File: src/rtl/fp_alu_driver.sv
`default_nettype none
// ============================================================================
// Module      : fp_alu_driver
// Description : Command/response wrapper around a combinational fp_alu.
//               Latches operands, holds them on the ALU for SETTLE_CYCLES,
//               captures result and flags, and returns them on a valid/ready
//               response channel. Keeps sticky overflow/underflow flags and a
//               count of successful operations.
// Revision    : 1.0 - initial release
// ============================================================================
module fp_alu_driver #(
    parameter int SETTLE_CYCLES = 1,
    parameter int CNT_W         = 16
) (
    input  logic             clk,
    input  logic             rst,
    input  logic             cmd_valid,
    output logic             cmd_ready,
    input  logic [31:0]      cmd_a,
    input  logic [31:0]      cmd_b,
    input  logic [2:0]       cmd_selop,
    output logic [31:0]      alu_a,
    output logic [31:0]      alu_b,
    output logic [2:0]       alu_selop,
    input  logic [31:0]      alu_result,
    input  logic             alu_parity,
    input  logic             alu_overflow,
    input  logic             alu_underflow,
    output logic             rsp_valid,
    input  logic             rsp_ready,
    output logic [31:0]      rsp_result,
    output logic [2:0]       rsp_flags,
    output logic             rsp_err,
    input  logic             clr_sticky,
    output logic             sticky_ovf,
    output logic             sticky_unf,
    output logic [CNT_W-1:0] op_count
);

    localparam logic [1:0] S_IDLE  = 2'd0;
    localparam logic [1:0] S_DRIVE = 2'd1;
    localparam logic [1:0] S_RESP  = 2'd2;

    localparam logic [2:0] C_SEL_ILLEGAL = 3'b111;
    // Settle counter counts down to zero; zero marks the final DRIVE cycle.
    localparam logic [3:0] C_SETTLE_LOAD = 4'(SETTLE_CYCLES - 1);

    logic [1:0]       r_state;
    logic [3:0]       r_settle;
    logic [31:0]      r_a;
    logic [31:0]      r_b;
    logic [2:0]       r_selop;
    logic [31:0]      r_result;
    logic [2:0]       r_flags;
    logic             r_err;
    logic             r_sticky_ovf;
    logic             r_sticky_unf;
    logic [CNT_W-1:0] r_count;

    logic             w_capture;
    logic             w_rsp_fire;

    assign w_capture  = (r_state == S_DRIVE) && (r_settle == 4'd0);
    assign w_rsp_fire = (r_state == S_RESP) && rsp_ready;

    assign cmd_ready  = (r_state == S_IDLE);
    assign rsp_valid  = (r_state == S_RESP);
    assign alu_a      = r_a;
    assign alu_b      = r_b;
    assign alu_selop  = r_selop;
    assign rsp_result = r_result;
    assign rsp_flags  = r_flags;
    assign rsp_err    = r_err;
    assign sticky_ovf = r_sticky_ovf;
    assign sticky_unf = r_sticky_unf;
    assign op_count   = r_count;

    // Sequencer: accept command, hold operands during settle, capture, respond.
    always_ff @(posedge clk or posedge rst) begin
        if (rst) begin
            r_state  <= S_IDLE;
            r_settle <= 4'd0;
            r_a      <= 32'd0;
            r_b      <= 32'd0;
            r_selop  <= 3'd0;
            r_result <= 32'd0;
            r_flags  <= 3'd0;
            r_err    <= 1'b0;
        end else begin
            case (r_state)
                S_IDLE: begin
                    if (cmd_valid) begin
                        if (cmd_selop == C_SEL_ILLEGAL) begin
                            // Rejected command never reaches the ALU.
                            r_result <= 32'd0;
                            r_flags  <= 3'd0;
                            r_err    <= 1'b1;
                            r_state  <= S_RESP;
                        end else begin
                            r_a      <= cmd_a;
                            r_b      <= cmd_b;
                            r_selop  <= cmd_selop;
                            r_settle <= C_SETTLE_LOAD;
                            r_state  <= S_DRIVE;
                        end
                    end
                end
                S_DRIVE: begin
                    if (r_settle == 4'd0) begin
                        r_result <= alu_result;
                        r_flags  <= {alu_parity, alu_overflow, alu_underflow};
                        r_err    <= 1'b0;
                        r_state  <= S_RESP;
                    end else begin
                        r_settle <= r_settle - 4'd1;
                    end
                end
                S_RESP: begin
                    if (rsp_ready) begin
                        r_state <= S_IDLE;
                    end
                end
                default: r_state <= S_IDLE;
            endcase
        end
    end

    // Sticky flags: a capture that sees the flag wins over a same-cycle clear.
    always_ff @(posedge clk or posedge rst) begin
        if (rst) begin
            r_sticky_ovf <= 1'b0;
            r_sticky_unf <= 1'b0;
        end else begin
            if (w_capture && alu_overflow) begin
                r_sticky_ovf <= 1'b1;
            end else if (clr_sticky) begin
                r_sticky_ovf <= 1'b0;
            end
            if (w_capture && alu_underflow) begin
                r_sticky_unf <= 1'b1;
            end else if (clr_sticky) begin
                r_sticky_unf <= 1'b0;
            end
        end
    end

    // Completed-operation counter, advances on accepted non-error responses.
    always_ff @(posedge clk or posedge rst) begin
        if (rst) begin
            r_count <= '0;
        end else if (w_rsp_fire && !r_err) begin
            r_count <= r_count + CNT_W'(1);
        end
    end

endmodule
`default_nettype wire

File: config.mk
export PLATFORM = asap7
export DESIGN_NAME = fp_alu_driver
export DESIGN_NICKNAME = d
export VERILOG_FILES = /design/src/rtl/fp_alu_driver.sv
export SDC_FILE = /design/constraint.sdc
export NUM_CORES = 1
export LEC_CHECK = 0
export ABC_AREA = 1
export CORE_MARGIN = 3
export CORE_UTILIZATION = 56
export CORNER = BC
export DETAILED_ROUTE_END_ITERATION = 16
export DONT_BUFFER_PORTS = 1
export PLACE_DENSITY = 0.74
export SETUP_SLACK_MARGIN = 20.0
export SLEW_MARGIN = 20
export SYNTH_ARGS = -nofsm -noshare
export SYNTH_HDL_FRONTEND = slang
export SYNTH_SLANG_ARGS = --single-unit
File: constraint.sdc
# times in ps, capacitances in fF
create_clock -name clk -period 310 [get_ports clk]
set_input_delay 62 -clock clk [delete_from_list [all_inputs] [get_ports clk]]
set_output_delay 62 -clock clk [all_outputs]
set_load 3 [all_outputs]
== Word-level counts from Yosys, hierarchy flattened ==
Cells that the tools add are included.
W data, S select, Z words.
Storage, ports and cells
  bits in registers: 127
  bits of input ports: 107
  word-level logic and storage cells: 62
Cells by class
  bitwise operators: 1
  equal/unequal tests: 9
  mux-type cells: 24
  reduce and logical (&&, ||, !) cells: 15
  add/sub/neg operators: 2
Operators with widths (number)
  $mux W32: 3
  $pmux W32 S2: 1
  $add A16 B1 Y16 const B: 1
  $mux W4: 3
  $mux W3: 3
  $mux W2: 4
  $pmux W4 S2: 1
  $reduce_and A4 Y1: 2
  $mux W1: 6
  $ne A2 B1 Y1 const B: 3
  $ne A2 B2 Y1 const B: 3
  $pmux W2 S3: 1
  $pmux W3 S2: 1
  $reduce_and A3 Y1: 2
  $reduce_bool A2 Y1: 3
  $logic_and A1 B1 Y1: 5
  $logic_not A4 Y1: 1
  $sub A4 B1 Y4 const B: 1
  $eq A3 B3 Y1 const B: 1
  $eq A2 B1 Y1 const B: 1
  $eq A2 B2 Y1 const B: 1
  $logic_not A2 Y1: 1
  $pmux W1 S2: 1
  $logic_not A1 Y1: 1
  $not A1 Y1: 1

== Longest topological paths before layout ==
Gate-level depths: netlist of run 1.
  depth after elaboration: 4
  mapped depth: 8

== Worst setup path before layout of run 1 ==
OpenSTA, ideal clock, no wires.
  path type: reg2reg
  start point: reg r_state[1]
  end point: reg r_result[10], in the netlist rsp_result[10]
  data required time: 294.9 ps
  arrival time: 189.5 ps
  library setup time: 15.1 ps
  slack: 105.4 ps
  cell stages (with the launch flop): 9
  buffers on the path: 1
  cells stage by stage: DFFASRHQNx1 INVx2 NOR2x2 OAI21x1 NAND2x2 NOR2x2 INVx3 BUFx4f OAI21x1
On the way
  word-level cells in the longest chain between the ends: 3
  elaborated cells on any way between the ends: 8
  those cells by class: eq/ne: 4; mux: 1; reduce/logical: 3
Ends and longest elaborated chain
  start: declaration: RTL line 48  | logic [1:0] r_state;
  start signal: assignment: RTL line 81  | r_state <= S_IDLE;
  start signal: assignment: RTL line 98  | r_state <= S_RESP;
  start signal: assignment: RTL line 104  | r_state <= S_DRIVE;
  $eq A2 B1 Y1 or $logic_not A2 Y1 (tied branches): RTL line 90  | case (r_state)
  $ne A2 B1 Y1 (no line) (tied with other cells)
  $reduce_and A4 Y1 (no line)
  end signal: assignment: RTL line 110  | r_result <= alu_result;
  end: declaration: RTL line 53  | logic [31:0] r_result;
Parallel ways exist; a longest one is shown, timed or not.
A chain may end at the register's enable or synchronous reset.

== Worst setup path after layout of run 1 ==
  start point: reg r_state[1]
  end point: reg r_result[18], in the netlist rsp_result[18]
On the way
  word-level cells in the longest chain between the ends: 3
  elaborated cells on any way between the ends: 8
  those cells by class: eq/ne: 4; mux: 1; reduce/logical: 3
Ends and longest elaborated chain
  $logic_not A2 Y1 *
  via cmd_ready: RTL line 18  | output logic cmd_ready,
  $ne A2 B1 Y1 (no line) (tied with other cells)
  $reduce_and A4 Y1 (no line)
Mark *: on every way through the listed nets, which the timed path passes. The rest lies on a longest branch.

==> results of run 1 <==
[where the power goes]
part	leakage (µW)	switching, µW	internal [µW]
Clock	0.00502	239	467
Combinational	0.0296	840	286
Sequential	0.0149	177	903
[worst max-delay path, stage by stage (launching register included)]
cell and delay [ps]:
DFFASRHQNx1 56, NAND2x1 24, INVx1 24, NAND2x1 19, NAND2x2 10, NOR2x2 14, INVx3 33, OAI21x1 19
[layer usage]
metal / share of wire, % / vias up
M3: 43 / 446
M5: 10 / 2
M7: 0 / -
M4: 20 / 158
M6: 0 / 0
M2: 26 / 3195
M1: - / 2145
[logic make-up (layout without fill, tap and decap cells)]
kind of cell	Yosys count	count (layout)	share of synthesized area, %
and+or+nand+nor	163	163	16.4
buffers and inverters	160	251	8.85
AOI/OAI and AO/OA	151	151	19.4
DFF	127	127	52.8
xor gates and xnor gates	14	14	2.46
other	1	127	0.0480
[final timing paths]
path,startpoint,end,slack (ps)
min in group asynchronous,rst,rsp_err$_DFFE_PP0P_,8
hold reg to reg,rsp_flags[1]$_DFFE_PP0P_,rsp_flags[1]$_DFFE_PP0P_,38
setup / recovery,r_state[1]$_DFFE_PP0P_,rsp_result[18]$_DFFE_PP0P_,79
max in group asynchronous,rst,op_count[6]$_DFFE_PP0P_,227
hold / removal,cmd_a[15],alu_a[15]$_DFFE_PP0P_,3
setup reg to reg,r_state[1]$_DFFE_PP0P_,rsp_result[18]$_DFFE_PP0P_,79
[timing repair]
| item | CTS | global route |
|---|---|---|
| endpoints found under the hold margin | 47 | 31 |
| hold buffers | 46 | 31 |
| endpoints found under the setup margin | 0 | 0 |
[flip-flops by register name (all words and copies together), names as in the netlist]
name / flops
alu_b: 32
sticky_unf: 1
sticky_ovf: 1
rsp_result: 32
alu_selop: 3
r_state: 2
rsp_flags: 3
rsp_err: 1
op_count: 16
alu_a: 32
r_settle: 4
[metrics by stage]
stage	setup slack (ps)	total power [µW]
floorplan	105	2090
detailed placement	88.1	2200
CTS	81.4	2920
finish	78.7	2910
global placement	92.1	2180
global route	69.6	3010
[cell type report]
cell class / count / area [µm²]
Fill cell: 786 / 48.2
Multi-Input combinational cell: 328 / 34.9
Timing Repair Buffer: 88 / 6.81
Clock inverter: 2 / 0.160
Tie cell: 127 / 5.55
Inverter: 133 / 5.89
Tap cell: 92 / 2.68
Clock buffer: 28 / 5.23
Sequential cell: 127 / 48.1
[cells in the mapped netlist]
library cell / n
INVx1: 131
NOR2x1: 88
DFFASRHQNx1: 127
AOI221x1: 1
INVx2: 1
NAND2x1: 56
NOR2x2: 2
AND2x2: 6
NAND2x2: 1
OA21x2: 2
AND3x1: 3
AOI21x1: 71
INVx3: 1
OAI22x1: 1
BUFx6f: 2
NAND3x1: 6
BUFx4f: 2
TIEHIx1: 1
OAI21x1: 75
NOR3x1: 1
XOR2x2: 14
BUFx2: 23
AO21x1: 1
[cells in the final DEF, fill, tap and decap left out]
cell type and instances:
NOR3x1 1, BUFx6f 4, NOR2x2 2, BUFx12 6
BUFx10 16, INVx1 130, XOR2x2 14, NAND2x1 55
TIEHIx1 127, BUFx3 7, AND3x1 3, DFFASRHQNx1 127
NAND2x2 2, INVx3 3, NAND3x1 6, OAI22x1 1
BUFx8 1, INVx2 1, NOR2x1 88, AOI21x1 71
AO21x1 1, AOI221x1 1, BUFx2 81, OA21x2 2
AND2x2 6, INVx4 1, BUFx4 1, OAI21x1 75
==> reports/results.ini, run 1 <==
[clock_tree]
postCtsSetupRepairBufs=0
insertion_delay_ps=61
clockBufferDepth=2
cts_tree=done
cts_root_buf=BUFx4
numCtsBuffers=17
clk_pin_slew_ps=10
h-tree-depth=4
cts_resized=0
clock_sinks=127

[placement]
gp_congestion=0.559
place_area_um2=98.4
port_buffers=0
dp_cells=818
dp_hpwl_um=1790

[drt]
routed-wl-m3_um=987
dr.pass1.iters=4
ant_nets=0
m4_length_um=452
drc=0
wl_per_cell_um=2.45
drt-initial-drc-count=101
wl_m2_um=597
wirelength_um=2270
vias=5946
viasPerCell=6.43

[worst_setup_path]
critPathMaxFanout=35
cp.required_ps=355
arrival_ps=276
worst_setup_path_start_kind=register
worstSetupEndpointType=register
rr_worst_depth=7
critPathKind=register to register

[timing]
hold_violations=0
rsz0062_at_grt=no
clock.fmax_mhz=4320
finalSetupTns_ps=0
finalSetupViolations=0
period_minus_slack_ps=231
worst_pin_slew_ps=168
slew_viol_final=0
timing.hold.ws_ps=2.71
fin_skew_ps=3.20
maxSlewHeadroom_pct=47.6
post-route-period-util_pct=74.6

[die]
placementRows=46
coreArea_um2=158
ioPinCount=230
initial_utilization_pct=57.8
die_h_um=18.8
fp.dieW_um=18.8
fp.dieArea_um2=352

[yosys]
syn_area_um2=91.1
netlist_top_cells_area=DFFASRHQNx1 (53%), OAI21x1 (9.6%), AOI21x1 (9.1%), NOR2x1 (8.4%), INVx1 (6.3%)
ys_seq_area_share_pct=52.8
ys_ff_latch=127
syn_inst=616
synth.distinct_cells=23
syn_avg_cell_area_um2=0.148
synth_top_area_share_pct=52.8
yosysWarnings=1
yosysTopAreaCell=DFFASRHQNx1

[cells_and_area]
stdcell_count=925
drive_gt1_share_pct=17.6
diodes=0
syn_to_final_growth_pct=20.1
final_util_pct=69.4
fin_area_um2=109
nets=929

[run_status]
status=finished, final reports clean

[global_route]
grtUsagem3_pct=13.8
grtUsageTotal_pct=7.56
grt_pass1_vias=5578
overflow=0
m4_usage_pct=7.64
use_m2_pct=12.1
grt_max_degree=58
grt_pass1_wl_um=3250
busiest_layer=M3

[pwr]
peakVddDrop_uv=6850
leakage_uw=0.0495
power_density_nw_per_um2=26600

[job]
drv_cap=0

[min_path]
hold_class=input port to register
hold_depth=2

(Power assumes the default switching activity.)
==> run 2, diff against run 1 <==
--- a/config.mk
+++ b/config.mk
@@ -5,7 +5,7 @@
 export SDC_FILE = /design/constraint.sdc
 export NUM_CORES = 1
 export LEC_CHECK = 0
-export ABC_AREA = 1
+export ABC_AREA = 0
 export CORE_MARGIN = 3
 export CORE_UTILIZATION = 56
 export CORNER = BC
==> constraint.sdc (replaced) <==
# times in ps, capacitances in fF
create_clock -name clk -period 219 [get_ports clk]
set_input_delay 43.8 -clock clk [delete_from_list [all_inputs] [get_ports clk]]
set_output_delay 43.8 -clock clk [all_outputs]
set_load 3 [all_outputs]
==> run 2 against run 1 <==
Die area shrank 5.7%; count of clock-buffer cells in the layout did not move; cell count down 0.97%; via count up 5.3%; critical path depth shrank 4; sequential share of layout area up 1.2 points; worst hold slack gained 1.6 ps; wire length rose by 5.8%; utilization grew 4.3 points; sequential power grew 41%; critical path type is now register to primary output.
==> reports/results.ini, run 2 <==
[timing]
maxSlewHeadroom_pct=59.5
rsz0062_at_grt=yes
finalSetupViolations=0
hold_violations=0
post-route-period-util_pct=91.0
worst_pin_slew_ps=130
fin_skew_ps=3.14
period_minus_slack_ps=199
clock.fmax_mhz=5020
slew_viol_final=0
finalSetupTns_ps=0
setup_slack_ps=19.7

[min_path]
hold_class=input port to asynchronous set/reset pin

[pwr]
power_density_nw_per_um2=42100
swShare_pct=36.6
pwr-share-seq_pct=34.0
p_switching_uw=1640
leakage_uw=0.0530
intPower_uw=2840
peakVddDrop_uv=11400
p_total_uw=4480
comb_power_share_pct=41.9
pwr-share-clk_pct=24.1

[worst_setup_path]
r2r_end=alu_a[22]$_DFFE_PP0P_
critPathMaxFanout=5
timing.critical_path.to=rsp_valid
arrival_ps=156
worstSetupEndpointType=primary output
rrSetupSlack_ps=24
worst_setup_path_start_kind=register
r2r-start=r_state[1]$_DFFE_PP0P_
critPathKind=register to primary output
rr_worst_depth=6
cp.required_ps=175
crit_start=r_state[1]$_DFFE_PP0P_

[die]
fp.dieArea_um2=332
ioPinCount=230
fp.dieW_um=18.2
coreArea_um2=144
initial_utilization_pct=57.9
placementRows=44
die_h_um=18.2

[yosys]
synth.most_common_cell=INVx1
synth.distinct_cells=28
synth_top_area_share_pct=57.6
synthArstFlopShare_pct=100
syn_inst=560
synth-main-ff-cell=DFFASRHQNx1
syn_area_um2=83.5
syn_avg_cell_area_um2=0.149
synth_common_cells=INVx1 (130), DFFASRHQNx1 (127), OA21x2 (67)
ys_seq_area_share_pct=57.6
netlist_top_cells_area=DFFASRHQNx1 (58%), OA21x2 (8.2%), INVx1 (6.8%), OR2x2 (6.8%), AND4x1 (4.2%)
ys_ff_latch=127
yosysWarnings=1
yosysTopAreaCell=DFFASRHQNx1

[drt]
viasPerCell=6.84
drt-initial-drc-count=218
ant_nets=0
vias=6261
wl_per_cell_um=2.62
wirelength_um=2400
dr.pass1.iters=6
drc=0

[clock_tree]
h-tree-depth=4
cts_tree=done
clk_pin_slew_ps=11
insertion_delay_ps=61
clock_sinks=127
clockBufferDepth=2
cts_root_buf=BUFx4
numCtsBuffers=17

[cells_and_area]
stdcell_count=916
syn_to_final_growth_pct=27.4
drive_gt1_share_pct=39.4
nets=922
final_cell_mix=DFFASRHQNx1 (127), TIEHIx1 (127), INVx1 (126)
diodes=0

[global_route]
grt_pass1_vias=5767
overflow=0
grt_pass1_wl_um=3400
grtUsageTotal_pct=8.43
grt_max_degree=51

[run_status]
status=finished, final reports clean

[placement]
dp_hpwl_um=1770
gp_congestion=0.580
place_ws_ps=16.7
port_buffers=0
dp_cells=758

[job]
drv_cap=0

run 2: changes by cell type after synthesis, moves of 8 or more:
cell,previous run,this run
AND4x1,0,34
AO21x1,1,34
AOI21x1,71,2
NAND2x1,56,3
NOR2x1,88,0
OA21x2,2,67
OAI21x1,75,4
OR2x2,0,65
OR3x1,0,10
OR4x1,0,11
XNOR2x1,0,8
XOR2x2,14,0
run 2: final cells by class:
class                      instances  area [µm²]
sequential                       127        48.1
fill                             656        37.9
multi-input combinational        268        27.1
timing repair buffer             143        11.2
inverter                         131        5.88
clock buffer                      28        5.60
tie                              127        5.55
tap                               88        2.57
clock inverter                     4       0.365
run 2: cell families after synthesis:
| group | synth area share [%] |
|---|---|
| flip-flops | 57.6 |
| AO/OA/AOI/OAI | 14.0 |
| XOR/XNOR | 2.83 |
| AND/OR/NAND/NOR | 15.4 |
| other | 0.0524 |
| buffers and inverters | 10.1 |
run 2: timing repair:
| item | in CTS | in global routing |
|---|---|---|
| gates cloned | 2 | 1 |
| hold endpoints to repair | 147 | 0 |
| pin swaps | 1 | 2 |
| resized for setup | 9 | 7 |
| setup buffers | 7 | 5 |
| hold buffers | 111 | 0 |
| setup endpoints to repair | 7 | 40 |
run 2: worst min-delay path by stage:
stage                                  from  cells after the start                         to
floorplan           r_settle[3]$_DFFE_PP0P_                      1    r_settle[3]$_DFFE_PP0P_
global placement    r_settle[3]$_DFFE_PP0P_                      1    r_settle[3]$_DFFE_PP0P_
detailed placement  r_settle[3]$_DFFE_PP0P_                      1    r_settle[3]$_DFFE_PP0P_
CTS                           alu_result[7]                      3  rsp_result[7]$_DFFE_PP0P_
global route                  alu_result[7]                      3  rsp_result[7]$_DFFE_PP0P_
finish                                  rst                      2       alu_a[8]$_DFFE_PP0P_
run 2: layer usage:
layer / share of wire, % / wire (µm) / GRT usage [%]
M4: 19 / 452 / 6.49
M5: 9.5 / 228 / 4.79
M7: 0 / 0 / 0
M2: 27 / 642 / 14.7
M6: 0 / 0 / 0
M3: 45 / 1080 / 15.8
run 2: critical path: stages (launching register included):
cell and delay (ps):
DFFASRHQNx1 49, BUFx10 23, INVx5 5, AND2x4 15
run 2: power groups by stage:
stage	Clock, µW	Combinational (µW)	Sequential [µW]
floorplan	0	1580	1520
global placement	0	1710	1540
detailed placement	0	1730	1550
CTS	1090	1860	1520
global route	1110	1960	1540
finish	1080	1870	1520
run 2: stage by stage:
step,util [%],hold slack [ps],area (µm²)
5_1_grt,73.7,1.52,106
3_5_place_dp,62.8,37.8,90.6
6_report,73.7,4.27,106
3_3_place_gp,62.8,37.6,90.6
4_1_cts,73.2,2.99,106
2_1_floorplan,-,35.3,89.1
==> run 3, diff against run 2 <==
--- a/config.mk
+++ b/config.mk
@@ -11,6 +11,7 @@
 export CORNER = BC
 export DETAILED_ROUTE_END_ITERATION = 16
 export DONT_BUFFER_PORTS = 1
+export GPL_TIMING_DRIVEN = 0
 export PLACE_DENSITY = 0.74
 export SETUP_SLACK_MARGIN = 20.0
 export SLEW_MARGIN = 20
==> run 3 against run 2 <==
Critical path depth is 2 higher; fmax is 3.1% higher; global-route usage is 0.10 points lower; utilization is 0.17 points lower; non-clock buffer count is 11 higher; largest cell class unchanged.
==> reports/results.ini, run 3 (synthesis results as in run 2) <==
[die]
fp.dieW_um=18.2
ioPinCount=230
die_h_um=18.2
fp.dieArea_um2=332
coreArea_um2=144
placementRows=44
initial_utilization_pct=57.9

[clock_tree]
clock_sinks=127
cts_root_buf=BUFx4
insertion_delay_ps=60
numCtsBuffers=17
clockBufferDepth=2
clk_pin_slew_ps=10
h-tree-depth=4
cts_tree=done

[drt]
dr.pass1.iters=4
vias=6175
viasPerCell=6.68
ant_nets=0
drt-initial-drc-count=137
wirelength_um=2350
wl_per_cell_um=2.54
drc=0

[timing]
hold_violations=0
post-route-period-util_pct=88.3
period_minus_slack_ps=193
slew_viol_final=0
timing.hold.ws_ps=2.04
finalSetupTns_ps=0
finalSetupViolations=0
worst_pin_slew_ps=112
fin_skew_ps=2.96
clock.fmax_mhz=5170
maxSlewHeadroom_pct=65.1
rsz0062_at_grt=no

[placement]
port_buffers=0
dp_cells=776
place_area_um2=92.3
gp_congestion=0.570
dp_hpwl_um=1810

[cells_and_area]
fin_area_um2=106
nets=932
final_cell_mix=BUFx2 (137), DFFASRHQNx1 (127), TIEHIx1 (127)
drive_gt1_share_pct=40.1
diodes=0
final_util_pct=73.5
syn_to_final_growth_pct=27.1
stdcell_count=924
final_common_cell=BUFx2

[worst_setup_path]
worstSetupEndpointType=register
cpPeakStageDelay_ps=48
worst_setup_path_start_kind=register
critPathKind=register to register
cp_slowest_cell=DFFASRHQNx1
crit_chain=OR2x2, OR5x1, BUFx6f, OR4x1, XNOR2x1
arrival_ps=238
critPathMaxFanout=10
cp.required_ps=263

[global_route]
grtUsageTotal_pct=8.33
overflow=0
grt_pass1_vias=5741
grt_pass1_wl_um=3350
grt_max_degree=51

[run_status]
status=finished, final reports clean

[pwr]
peakVddDrop_uv=11400
power_density_nw_per_um2=40700
leakage_uw=0.0524

[min_path]
hold_class=input port to asynchronous set/reset pin

[job]
drv_cap=0

==> run 3: worst paths after layout <==
path	start	end	slack (ps)	depth (start not counted)
worst max-delay path	op_count[2]$_DFFE_PP0P_	op_count[15]$_DFFE_PP0P_	26	5
worst min-delay path	rst	alu_a[31]$_DFFE_PP0P_	2	2
worst max register to register	op_count[2]$_DFFE_PP0P_	op_count[15]$_DFFE_PP0P_	26	5
worst min register to register	r_settle[3]$_DFFE_PP0P_	r_settle[3]$_DFFE_PP0P_	38	1
max in group asynchronous	rst	alu_b[14]$_DFFE_PP0P_	140	3
min in group clk	alu_parity	rsp_flags[2]$_DFFE_PP0P_	6	3
==> run 3: cell type report <==
| type | instances | area [µm²] |
|---|---|---|
| inverters | 131 | 5.82 |
| fillers | 686 | 38.2 |
| repair buffers | 120 | 9.35 |
| flip-flops and latches | 127 | 48.1 |
| clock buffers | 26 | 4.55 |
| clock inverters | 4 | 0.321 |
| tie cells | 127 | 5.55 |
| plain buffers | 34 | 2.84 |
| well taps | 88 | 2.57 |
| multi-input cells | 267 | 27.0 |
==> run 3: what timing repair did <==
action | 4_1_cts | 5_1_grt
setup endpoints to repair | 2 | 59
pin swaps | 0 | 0
resized for setup | 3 | 8
setup buffers | 0 | 7
hold endpoints to repair | 147 | 0
hold buffers | 111 | 0
gates cloned | 0 | 0
==> run 3: worst max-delay path: cells and delay by family, from the launching register on <==
family	cells	cell delay, ps
XOR/XNOR	1	11
AND/OR/NAND/NOR	3	96
flip-flops	1	48
buffers and inverters	1	22
==> run 3: power breakdown <==
part           total, µW  internal, µW  switching (µW)
registers           1520          1380             131
clock network        907           570             336
logic               1900           748            1150
==> run 3: routing by layer <==
| metal | GRT usage [%] | wire, µm | up-vias |
|---|---|---|---|
| M1 | - | - | 2162 |
| M2 | 14.7 | 658 | 3225 |
| M3 | 15.5 | 1030 | 634 |
| M4 | 6.49 | 428 | 154 |
| M5 | 4.70 | 225 | 0 |
| M6 | 0 | 0 | 0 |
| M7 | 0 | 0 | - |
==> run 3: metrics by stage <==
stage | setup slack [ps] | total power, µW
floorplan | 34.2 | 3100
global placement | 26.8 | 3310
detailed placement | 24.8 | 3330
CTS | 18.5 | 4300
global route | 20.4 | 4460
finish | 25.6 | 4320
